### src/rtl/rand_range_if.sv
// Request/result bundle for rand_range.
// The master side issues requests and consumes results; the slave side is the
// range reducer itself.
interface rand_range_if #(
  parameter int W = 16
);
  logic         start;
  logic [W-1:0] limit;
  logic         busy;
  logic         out_valid;
  logic         out_ready;
  logic [W-1:0] out_data;
  logic         out_fallback;
  logic         out_err;
  logic [15:0]  rej_cnt;

  modport master (
    output start, limit, out_ready,
    input  busy, out_valid, out_data, out_fallback, out_err, rej_cnt
  );

  modport slave (
    input  start, limit, out_ready,
    output busy, out_valid, out_data, out_fallback, out_err, rej_cnt
  );
endinterface

### src/rtl/rand_range.sv
// rand_range: turns a free-running 32-bit random word into an unbiased integer
// in [0, limit) by masked rejection sampling. The low W bits of rnd are masked
// down to the smallest all-ones pattern covering limit-1; candidates >= limit
// are rejected. After MAX_TRY rejections the last candidate minus limit is
// returned instead, which is always in range because mask < 2*limit.
module rand_range #(
  parameter int W       = 16,
  parameter int MAX_TRY = 8
) (
  input  logic        clk,
  input  logic        rst,
  input  logic [31:0] rnd,
  rand_range_if.slave bus
);

  typedef enum logic [1:0] {
    IDLE  = 2'd0,
    SETUP = 2'd1,
    DRAW  = 2'd2,
    DONE  = 2'd3
  } state_t;

  localparam logic [W-1:0] ZERO     = {W{1'b0}};
  localparam logic [W-1:0] ONE      = W'(1);
  localparam logic [7:0]   LAST_TRY = 8'(MAX_TRY - 1);
  localparam logic [15:0]  REJ_MAX  = 16'hFFFF;

  // Smallest 2^k-1 that is >= v: propagate the highest set bit downwards.
  function automatic logic [W-1:0] smear(input logic [W-1:0] v);
    logic [W-1:0] r;
    r = v;
    for (int s = 1; s < W; s = s * 2) begin
      r = r | (r >> s);
    end
    return r;
  endfunction

  // Saturating increment for the rejection statistic.
  function automatic logic [15:0] sat_inc(input logic [15:0] v);
    logic [15:0] r;
    if (v == REJ_MAX) begin
      r = v;
    end else begin
      r = v + 16'd1;
    end
    return r;
  endfunction

  state_t       state,    state_nx;
  logic [W-1:0] lim,      lim_nx;
  logic [W-1:0] mask,     mask_nx;
  logic [7:0]   try_cnt,  try_nx;
  logic [W-1:0] data,     data_nx;
  logic         valid,    valid_nx;
  logic         fallback, fallback_nx;
  logic         err,      err_nx;
  logic [15:0]  rej,      rej_nx;
  logic         busy,     busy_nx;
  logic [W-1:0] cand;

  // The bits above W are never consumed; fold them into a named sink.
  generate
    if (W < 32) begin : g_unused
      logic unused_rnd_hi;
      assign unused_rnd_hi = ^rnd[31:W];
    end
  endgenerate

  // Next-state and next-output logic for the request FSM.
  always_comb begin
    state_nx    = state;
    lim_nx      = lim;
    mask_nx     = mask;
    try_nx      = try_cnt;
    data_nx     = data;
    valid_nx    = valid;
    fallback_nx = fallback;
    err_nx      = err;
    rej_nx      = rej;
    cand        = rnd[W-1:0] & mask;

    case (state)
      IDLE: begin
        if (bus.start) begin
          lim_nx   = bus.limit;
          try_nx   = 8'd0;
          state_nx = SETUP;
        end else begin
          state_nx = IDLE;
        end
      end

      SETUP: begin
        if (lim == ZERO) begin
          // An empty range cannot be sampled: report it as an error result.
          data_nx     = ZERO;
          err_nx      = 1'b1;
          fallback_nx = 1'b0;
          valid_nx    = 1'b1;
          state_nx    = DONE;
        end else begin
          mask_nx  = smear(lim - ONE);
          state_nx = DRAW;
        end
      end

      DRAW: begin
        if (cand < lim) begin
          data_nx     = cand;
          fallback_nx = 1'b0;
          err_nx      = 1'b0;
          valid_nx    = 1'b1;
          state_nx    = DONE;
        end else begin
          rej_nx = sat_inc(rej);
          try_nx = try_cnt + 8'd1;
          if (try_cnt == LAST_TRY) begin
            // Out of retries: fold the rejected candidate back into range.
            data_nx     = cand - lim;
            fallback_nx = 1'b1;
            err_nx      = 1'b0;
            valid_nx    = 1'b1;
            state_nx    = DONE;
          end else begin
            state_nx = DRAW;
          end
        end
      end

      DONE: begin
        if (bus.out_ready) begin
          valid_nx = 1'b0;
          state_nx = IDLE;
        end else begin
          state_nx = DONE;
        end
      end

      default: begin
        valid_nx = 1'b0;
        state_nx = IDLE;
      end
    endcase

    busy_nx = (state_nx != IDLE);
  end

  // State and output registers; reset discards any request in flight.
  always_ff @(posedge clk or negedge rst) begin
    if (!rst) begin
      state    <= IDLE;
      lim      <= ZERO;
      mask     <= ZERO;
      try_cnt  <= 8'd0;
      data     <= ZERO;
      valid    <= 1'b0;
      fallback <= 1'b0;
      err      <= 1'b0;
      rej      <= 16'd0;
      busy     <= 1'b0;
    end else begin
      state    <= state_nx;
      lim      <= lim_nx;
      mask     <= mask_nx;
      try_cnt  <= try_nx;
      data     <= data_nx;
      valid    <= valid_nx;
      fallback <= fallback_nx;
      err      <= err_nx;
      rej      <= rej_nx;
      busy     <= busy_nx;
    end
  end

  assign bus.busy         = busy;
  assign bus.out_valid    = valid;
  assign bus.out_data     = data;
  assign bus.out_fallback = fallback;
  assign bus.out_err      = err;
  assign bus.rej_cnt      = rej;

endmodule

### src/flat_wrapper.sv
// flat-port wrapper written by rule: the top's interface ports become plain ports
module rand_range_flat 
#(
  parameter int W       = 16,
  parameter int MAX_TRY = 8
)
  (clk, rst, rnd, bus_start, bus_limit, bus_out_ready, bus_busy, bus_out_valid, bus_out_data, bus_out_fallback, bus_out_err, bus_rej_cnt);
  rand_range_if #(.W(W)) bus_i ();
  input  logic clk;
  input  logic rst;
  input  logic [31:0] rnd;
  input wire logic [$bits(bus_i.start)-1:0] bus_start;
  input wire logic [$bits(bus_i.limit)-1:0] bus_limit;
  input wire logic [$bits(bus_i.out_ready)-1:0] bus_out_ready;
  output wire logic [$bits(bus_i.busy)-1:0] bus_busy;
  output wire logic [$bits(bus_i.out_valid)-1:0] bus_out_valid;
  output wire logic [$bits(bus_i.out_data)-1:0] bus_out_data;
  output wire logic [$bits(bus_i.out_fallback)-1:0] bus_out_fallback;
  output wire logic [$bits(bus_i.out_err)-1:0] bus_out_err;
  output wire logic [$bits(bus_i.rej_cnt)-1:0] bus_rej_cnt;
  assign bus_i.start = bus_start;
  assign bus_i.limit = bus_limit;
  assign bus_i.out_ready = bus_out_ready;
  assign bus_busy = bus_i.busy;
  assign bus_out_valid = bus_i.out_valid;
  assign bus_out_data = bus_i.out_data;
  assign bus_out_fallback = bus_i.out_fallback;
  assign bus_out_err = bus_i.out_err;
  assign bus_rej_cnt = bus_i.rej_cnt;
  rand_range #(.W(W), .MAX_TRY(MAX_TRY)) u_core (.clk(clk), .rst(rst), .rnd(rnd), .bus(bus_i));
endmodule
### config.mk
export PLATFORM = asap7
export DESIGN_NAME = rand_range_flat
export DESIGN_NICKNAME = d
export VERILOG_FILES = /design/src/rtl/rand_range_if.sv /design/src/rtl/rand_range.sv /design/src/flat_wrapper.sv
export SDC_FILE = /design/constraint.sdc
export NUM_CORES = 1
export LEC_CHECK = 0
export ABC_AREA = 1
export BUFFER_PORTS_ARGS = -buffer_cell BUFx2_ASAP7_75t_R
export CORE_MARGIN = 2
export CORE_UTILIZATION = 45
export CORNER = TC
export DETAILED_ROUTE_END_ITERATION = 10
export PLACE_DENSITY = 0.7
export SLEW_MARGIN = 20
export SYNTH_ARGS = -nofsm -noshare
export SYNTH_HDL_FRONTEND = slang
export SYNTH_SLANG_ARGS = --single-unit
export TNS_END_PERCENT = 30
### constraint.sdc
# times in ps, capacitances in fF
create_clock -name clk -period 437 [get_ports clk]
set_clock_uncertainty 10 [all_clocks]
set_input_delay 65.55 -clock clk [delete_from_list [all_inputs] [get_ports clk]]
set_output_delay 65.55 -clock clk [all_outputs]
set_load 5 [all_outputs]
==> summary.txt, run 1 <==
Routing
  – Detail Route M4 WL: 142 microns
  – # DRC: 0
  – Wl on M2: 651 microns
  – M3 WL post-DR: 740 microns
  – Via/cell ratio: 6.21
  – Iter 0 DRT Violations: 83
  – Via count: 5549
  – Routed length per instance: 1.77 microns
  – DRT Pass-1 Iters: 4
  – WL final: 1.58 mm
  – Post-route antenna net violation count: 0

Critical path
  – Crit path largest cell delay: 80 ps
  – WS Path Type: reg2reg
  – Crit path max fanout: 18
  – Most used cell, CP: AOI21x1
  – CP endpoint kind: register
  – Origin of the worst setup path: u_core.lim[0]
  – Startpoint types: register
  – CP max-delay cell: DFFASRHQNx1
  – Reg-to-reg slack, setup: 17 ps
  – Worst path required time: 474 ps
  – FF-to-FF End: u_core.bus.out_data[11]
  – R2r worst-path depth: 12
  – Crit-path cells: AOI21x1, FAx1, NAND3x1, AOI21x1, INVx1, OAI21x1, NAND2x2, AOI21x1, AOI21x1, BUFx6f, AOI21x1, AOI21x1
  – RR Startpoint: u_core.lim[0]
  – Arr. time, crit path: 457 ps
  – Setup crit end: u_core.bus.out_data[11]

Timing
  – Final setup margin: 16.7 ps
  – Worst Max-Slew Pin Slew: 167 ps
  – Final Hold Fails: 0
  – Max frequency: 2.38 GHz
  – Setup total negative slack: 0 ps
  – RSZ-0062 raised after global routing: false
  – Min cycle time layout: 420 ps
  – # setup viols final: 0
  – Relative slew slack: 0.477
  – Pins Over Slew Limit: 0
  – Final period util: 0.962

Power
  – Total power: 1.62 mW
  – Part of the power in registers: 0.244
  – P_sw: 0.817 mW
  – PD cells: 16800 mW/mm^2
  – Internal power: 0.804 mW
  – Combinational share of power: 0.670
  – Clk pwr share: 0.086
  – Maximum VDD drop: 5.23 mV
  – Sw Ratio: 0.504
  – Leakage power: 67.3 nW

Floorplan
  – Die area: 310 sq um
  – Core box area: 179 sq um
  – Die Y: 17.6 microns
  – Row cnt: 49
  – I/O pins: 88
  – Die Wd: 17.6 microns
  – Initial Utilization: 0.465

CTS
  – Hold buffer count at cts: 0
  – Clock root cell: BUFx4
  – Number of buffers created by CTS: 9
  – H-tree depth: 3
  – CTS tree: done
  – Clock Sinks: 78
  – Worst-Skew Late Latency: 66 ps
  – Worst-path clk slew: 25 ps
  – Maximum clock path buffer count: 2

Job
  – Max-cap check violation count: 0

Layout
  – Fillers: 965
  – Footprint of the multi-input gates: 46.7 sq um
  – ANT cells: 0
  – Area grow syn2layout: 16.0%
  – Design Area, Final: 96.8 sq um
  – Register Area: 29.6 sq um
  – Share of layout cells above drive strength 1: 0.308
  – Nets: 844

Worst hold path
  – Hold path start: bus_limit[9]
  – Hold Crit Class: in2reg

Logic synthesis
  – Most instantiated cells after synthesis: INVx1 (87), DFFASRHQNx1 (78), AOI21x1 (73), NOR2x1 (67), NAND2x1 (53)
  – Synth Instances: 631
  – Dominant synthesized flop cell: DFFASRHQNx1
  – Synth area leaders: DFFASRHQNx1 (35%), AOI21x1 (10%), NOR2x1 (7.0%), NAND2x1 (5.6%), OAI21x1 (5.2%)
  – Async SR Flop Fraction: 1.00
  – Most common cell in the synthesized netlist: INVx1
  – Synth area leader: DFFASRHQNx1
  – #FFs+latches synth: 78
  – Yosys cell types: 44
  – Ys Warns: 1
  – Seq/Total Area, Yosys: 0.354
  – Synth Area per Inst: 0.132 sq um
  – Synth top area share: 0.354
  – Post-Syn Area: 83.4 sq um

Global route
  – GR Overflow Total: 0
  – Tot GR Track Use: 0.0651
  – Largest net degree at the start of global routing: 45
  – Vias in the first global route: 5372
  – Global-route wire length before repair: 2.61 mm

Placement
  – Worst slack, placed: -9.83 ps
  – Final RePlAce weighted congestion: 0.573
  – Area post-placement: 94.8 sq um
  – IO Port Bufs: 71
  – HPWL Detailed: 1.33 mm

Run status
  – Outcome: finished clean
## placed cells by master, fill, tap and decap left out, drive strengths merged
master and n:
AND4 2, XNOR2 1, OR4 1, MAJ 2, FA 1, OR3 3
AND2 25, XOR2 26, BUF 102, NAND3 10, OA21 13, AO22 1
AO21 40, OR2 3, AOI211 1, OA211 1, NAND2 76, DFFASRHQN 78
AOI22 9, NOR2 74, NOR3 2, AND3 13, OAI21 37, AND5 1
AO32 1, AOI21 73, OR5 1, TIEHI 78, OA22 4, INV 117
## worst max-delay path: cells and delay by family, from the launching register on
kind            cells  cell delay [ps]
compound gates      7              168
fa+ha+maj           1               31
buf+inv             2               49
flops               1               80
simple gates        2               54
## sequential cells by signal, indices dropped and copies added (netlist names)
signal and flops:
u_core.try_cnt 8, u_core.bus.out_data 16, u_core.lim 16, u_core.mask 16, u_core.state 2, u_core.bus.out_valid 1
u_core.bus.busy 1, u_core.bus.out_err 1, u_core.bus.out_fallback 1, u_core.bus.rej_cnt 16
## layer usage
layer / GRT usage / vias to the layer above / share of wire
M1: - / 2241 / -
M2: 0.153 / 3038 / 0.41
M3: 0.123 / 228 / 0.47
M7: 0 / - / 0
M6: 0 / 0 / 0
M5: 0.0189 / 0 / 0.031
M4: 0.0235 / 42 / 0.090
## how the worst min path moves through the flow
stage / cells past startpoint / slack [ps] / end
6_report: 2 / 7 / u_core.lim[9]
5_1_grt: 2 / 2 / u_core.lim[1]
2_1_floorplan: 0 / 34 / u_core.bus.busy
4_1_cts: 2 / 5 / u_core.lim[9]
3_5_place_dp: 1 / 48 / u_core.bus.out_fallback
3_3_place_gp: 1 / 47 / u_core.bus.out_fallback
## cell families after synthesis
logic type	after synthesis	synth area share
flops	78	0.354
simple gates	211	0.260
xor+xnor	27	0.0519
fa+ha+maj	3	0.00559
other cells	1	0.000524
compound gates	180	0.241
buf+inv	131	0.0872
## cell type report
type                            instances  area share
Sequential cell                        78       0.306
Inverter                              113      0.0568
Timing Repair Buffer                   90      0.0725
Multi-Input combinational cell        421       0.482
Clock buffer                           12      0.0145
Tap cell                               98      0.0295
Tie cell                               78      0.0353
Clock inverter                          4     0.00347
## power groups by stage
stage	Combinational [mW]	Clock [mW]	Sequential (mW)
after floorplan	0.968	0	0.386
after detailed placement	1.09	0	0.403
final	1.09	0.140	0.396
after global placement	1.08	0	0.401
after global routing	1.14	0.148	0.402
after CTS	1.09	0.142	0.396
## timing repair
item / 4_1_cts / 5_1_grt
setup buffers: 0 / 1
pin swaps: 0 / 3
endpoints found under the setup margin: 1 / 19
gates resized for setup: 1 / 3
## stage by stage
stage / hold slack [ps] / utilization / cells
floorplan: 34.4 / - / 708
detailed placement: 47.7 / 0.529 / 877
finish: 7.25 / 0.540 / 894
CTS: 5.23 / 0.538 / 893
global route: 1.84 / 0.540 / 894
global placement: 47.0 / 0.529 / 877
Power figures use the tool's default switching activity.
==> inputs of run 2 (changes only) <==
- CORE_UTILIZATION: 45 -> 53
- PLACE_DENSITY: 0.7 -> 0.8
==> run 2 against run 1 <==
Net effect: utilization grew 10 points; critical endpoint is now u_core.mask[4]; count of clock-buffer cells in the layout shrank 2; sequential power shrank 3%; setup slack gained 1.3 ps; die area shrank 12%; worst hold slack lost 0.62 ps; clock power shrank 9%; first-iteration DRC count grew 23%; critical path type unchanged.
==> summary.txt, run 2 (same netlist as run 1, synthesis figures left out) <==
Run status
  – Outcome: finished clean

Placement
  – Placed cells: 876
  – HPWL Detailed: 1.31 mm
  – Worst slack, placed: 3.29 ps
  – Final RePlAce weighted congestion: 0.568
  – Area post-placement: 95.2 sq um
  – IO Port Bufs: 71

Timing
  – Relative slew slack: 0.501
  – Setup total negative slack: 0 ps
  – RSZ-0062 raised after global routing: false
  – Max frequency: 2.39 GHz
  – # setup viols final: 0
  – Final period util: 0.959
  – Final Hold Fails: 0
  – Pins Over Slew Limit: 0
  – Fin Hold WS: 6.63 ps
  – Final setup margin: 18.0 ps
  – Min cycle time layout: 419 ps
  – Worst Max-Slew Pin Slew: 160 ps

CTS
  – Worst-Skew Late Latency: 66 ps
  – Clock Sinks: 78
  – Hold buffer count at cts: 0
  – Clock root cell: BUFx4
  – CTS tree: done
  – H-tree depth: 3
  – Maximum clock path buffer count: 2
  – Worst-path clk slew: 26 ps
  – Number of buffers created by CTS: 9

Routing
  – Via/cell ratio: 6.31
  – Iter 0 DRT Violations: 102
  – # DRC: 0
  – Post-route antenna net violation count: 0
  – Detail Route M4 WL: 154 microns
  – Routed length per instance: 1.73 microns
  – Via count: 5658
  – Wl on M2: 598 microns
  – WL final: 1.55 mm
  – DRT Pass-1 Iters: 4
  – M3 WL post-DR: 751 microns

Power
  – PD cells: 16700 mW/mm^2
  – Part of the power in registers: 0.237
  – P_sw: 0.827 mW
  – Internal power: 0.803 mW
  – Maximum VDD drop: 5.17 mV
  – Sw Ratio: 0.507
  – Combinational share of power: 0.684
  – Leakage power: 68.3 nW
  – Clk pwr share: 0.079

Layout
  – Share of layout cells above drive strength 1: 0.313
  – Fillers: 821
  – Commonest non-fill, non-tap cells in the layout: INVx1 (86), DFFASRHQNx1 (78), TIEHIx1 (78)
  – Design Area, Final: 97.4 sq um
  – Most common cell after layout, fill and taps aside: INVx1
  – Area grow syn2layout: 16.7%
  – Final non-filler cell total: 896
  – Nets: 854
  – ANT cells: 0

Floorplan
  – Die area: 274 sq um
  – I/O pins: 88
  – Core box area: 152 sq um
  – Initial Utilization: 0.551
  – Row cnt: 45
  – Die Y: 16.5 microns
  – Die Wd: 16.5 microns

Global route
  – Largest net degree at the start of global routing: 46
  – GR Overflow Total: 0
  – Vias in the first global route: 5337
  – Global-route wire length before repair: 2.54 mm
  – Tot GR Track Use: 0.0691

Critical path
  – CP max-delay cell: DFFASRHQNx1
  – Arr. time, crit path: 458 ps
  – Worst path required time: 476 ps
  – WS Path Type: reg2reg
  – RR Startpoint: u_core.lim[0]
  – Reg-to-reg slack, setup: 18 ps
  – Startpoint types: register
  – Crit-path cells: BUFx3, NAND2x1, NOR2x1, NAND2x2, NOR2x2, NAND3x2, NOR2x1, OAI21x1, NOR2x1, NAND3x1, NOR3x1, AOI21x1
  – Crit path largest cell delay: 77 ps
  – CP endpoint kind: register
  – Most used cell, CP: NOR2x1
  – Origin of the worst setup path: u_core.lim[0]
  – Crit path max fanout: 6

Worst hold path
  – Hold path start: bus_limit[10]
  – Hold Crit Class: in2reg

Job
  – Max-cap check violation count: 0
## run 2: changes by cell type in the layout (fill, tap and decap cells not counted), sizes merged
cell,change
BUF,+8
INV,+1
CKINVDC,+1
## run 2: path summary, 6_finish.rpt
check / end / depth (start not counted)
setup / recovery: u_core.mask[4] / 12
min in group asynchronous: u_core.bus.out_data[13] / 1
hold reg to reg: u_core.try_cnt[4] / 1
hold / removal: u_core.lim[10] / 2
setup reg to reg: u_core.mask[4] / 12
max in group asynchronous: u_core.bus.busy / 2
## run 2: repair_timing
action	in CTS	in global routing
endpoints found under the setup margin	1	23
gates resized for setup	1	3
pin swaps	0	1
setup buffers	0	4
## run 2: layer usage
layer	part of all wire	track usage
M7	0	0
M6	0	0
M5	0.028	0.0197
M4	0.10	0.0240
M3	0.49	0.136
M2	0.39	0.157
## run 2: layout make-up
class                           instances  area [sq um]  area share
Clock buffer                           10         0.991      0.0102
Clock inverter                          6         0.758     0.00778
Inverter                              113          5.48      0.0563
Multi-Input combinational cell        421          46.6       0.479
Sequential cell                        78          29.6       0.304
Tap cell                               90          2.62      0.0269
Tie cell                               78          3.41      0.0350
Timing Repair Buffer                  100          7.95      0.0816
## run 2: per-stage QoR
stage	power, mW	utilization
after detailed placement	1.50	0.628
after global routing	1.70	0.643
final	1.63	0.643
after global placement	1.48	0.628
after CTS	1.63	0.640
after floorplan	1.35	-
## run 2: power by group through the flow
stage	clock network, mW	logic, mW	registers [mW]
2_1_floorplan	0	0.968	0.386
3_3_place_gp	0	1.09	0.391
3_5_place_dp	0	1.11	0.394
4_1_cts	0.130	1.11	0.387
5_1_grt	0.137	1.17	0.391
6_report	0.128	1.12	0.386
## run 2: worst max-delay path, delay by kind of cell, from the launching register on
kind / cells / cell delay (ps)
buf+inv: 1 / 29
flops: 1 / 77
simple gates: 9 / 239
compound gates: 2 / 43
==> inputs of run 3 (changes only) <==
- PLACE_DENSITY: 0.8 -> default
- PLACE_DENSITY_LB_ADDON: default -> 0.3
==> run 3 against run 2 <==
Net effect: worst hold slack worse by 0.23 ps; first-iteration DRC count up 36%; cell area shrank 0.75%.
==> summary.txt, run 3 (same netlist as run 1, synthesis figures left out) <==
Layout
  – Design Area, Final: 96.7 sq um
  – Nets: 849
  – Fillers: 826
  – ANT cells: 0
  – Footprint of the multi-input gates: 46.6 sq um
  – Final non-filler cell total: 891
  – Post-layout util: 0.638
  – Most common cell after layout, fill and taps aside: INVx1
  – Share of layout cells above drive strength 1: 0.307
  – Area grow syn2layout: 15.8%
  – Commonest non-fill, non-tap cells in the layout: INVx1 (86), DFFASRHQNx1 (78), TIEHIx1 (78)
  – Register Area: 29.6 sq um

Placement
  – Final RePlAce weighted congestion: 0.560
  – IO Port Bufs: 71
  – HPWL Detailed: 1.31 mm
  – Area post-placement: 94.9 sq um
  – Placed cells: 874
  – Worst slack, placed: 6.12 ps

Global route
  – GRT Max-Usage Layer: M2
  – Global-route wire length before repair: 2.55 mm
  – Tot GR Track Use: 0.0701
  – Vias in the first global route: 5279
  – Largest net degree at the start of global routing: 48
  – Grt M3 use: 0.140
  – GR Overflow Total: 0
  – Routing usage on M4: 0.0202
  – M2 usage: 0.157

Routing
  – # DRC: 0
  – Post-route antenna net violation count: 0
  – Via count: 5619
  – DRT Pass-1 Iters: 4
  – Iter 0 DRT Violations: 139
  – Via/cell ratio: 6.31
  – WL final: 1.57 mm
  – Routed length per instance: 1.76 microns

Timing
  – Final Hold Fails: 0
  – Min cycle time layout: 415 ps
  – Setup total negative slack: 0 ps
  – Max frequency: 2.41 GHz
  – Pins Over Slew Limit: 0
  – # setup viols final: 0
  – Fin Hold WS: 6.40 ps
  – Worst Max-Slew Pin Slew: 164 ps
  – Final setup margin: 22.4 ps
  – Final period util: 0.949
  – RSZ-0062 raised after global routing: false
  – Relative slew slack: 0.487

CTS
  – CTS tree: done
  – Hold buffer count at cts: 0
  – Worst-Skew Late Latency: 66 ps
  – Worst-path clk slew: 26 ps
  – Clock Sinks: 78
  – H-tree depth: 3
  – Number of buffers created by CTS: 9
  – Maximum clock path buffer count: 2
  – Clock root cell: BUFx4

Floorplan
  – Core box area: 152 sq um
  – Initial Utilization: 0.551
  – Die Y: 16.5 microns
  – Row cnt: 45
  – Die Wd: 16.5 microns
  – Die area: 274 sq um
  – I/O pins: 88

Critical path
  – CP endpoint kind: register
  – Crit path largest cell delay: 81 ps
  – Worst path required time: 476 ps
  – Startpoint types: register
  – CP max-delay cell: DFFASRHQNx1
  – WS Path Type: reg2reg
  – Crit-path cells: BUFx3, NAND3x2, NAND2x2, OAI21x1, AOI21x1, OAI21x1, NAND2x2, AOI21x1, OAI21x1, BUFx3, OAI21x1, AND2x2
  – Crit path max fanout: 16
  – Arr. time, crit path: 453 ps
  – Most used cell, CP: OAI21x1

Job
  – Max-cap check violation count: 0

Run status
  – Outcome: finished clean

Worst hold path
  – Hold Crit Class: in2reg

Power
  – PD cells: 16700 mW/mm^2
  – Leakage power: 67.3 nW
  – Maximum VDD drop: 6.03 mV
  – Total power: 1.62 mW
run 3: cell types whose count changed in the layout (fill, tap and decap cells not counted), sizes merged:
cell	previous run	this run
BUF	110	106
CKINVDC	1	0
run 3: worst paths after layout:
| check | from | to | slack [ps] | cells past startpoint |
|---|---|---|---|---|
| min in group asynchronous | rst | u_core.lim[13] | 7 | 1 |
| hold reg to reg | u_core.bus.out_fallback | u_core.bus.out_fallback | 47 | 1 |
| hold / removal | bus_limit[12] | u_core.lim[12] | 6 | 2 |
| setup reg to reg | u_core.lim[5] | u_core.bus.rej_cnt[4] | 22 | 12 |
| setup / recovery | u_core.lim[5] | u_core.bus.rej_cnt[4] | 22 | 12 |
| max in group asynchronous | rst | u_core.mask[15] | 301 | 2 |
run 3: area by class of cell:
cell class | instances | area share
inverters | 113 | 0.0567
well taps | 90 | 0.0271
flip-flops and latches | 78 | 0.306
repair buffers | 95 | 0.0771
clock inverters | 5 | 0.00422
tie cells | 78 | 0.0353
multi-input cells | 421 | 0.482
clock buffers | 11 | 0.0121
run 3: critical path, delay by kind of cell, from the launching register on:
| kind | cells | cell delay (ps) |
|---|---|---|
| AOI/OAI and AO/OA | 6 | 145 |
| buffers and inverters | 2 | 77 |
| DFF | 1 | 81 |
| and+or+nand+nor | 4 | 81 |
run 3: what timing repair did:
action                     CTS  global route
setup buffers                0             1
gates resized for setup      0             3
setup endpoints to repair    0            18
run 3: routing by layer:
layer | share of wire | routed length (microns)
M6 | 0 | 0
M3 | 0.50 | 777
M4 | 0.073 | 114
M5 | 0.029 | 46
M7 | 0 | 0
M2 | 0.40 | 629
run 3: power breakdown:
| group | leakage (nW) | internal, mW | switching (mW) |
|---|---|---|---|
| clock network | 1.84 | 0.0522 | 0.0771 |
| registers | 13.9 | 0.319 | 0.0716 |
| logic | 51.6 | 0.429 | 0.671 |
| total | 67.3 | 0.800 | 0.819 |
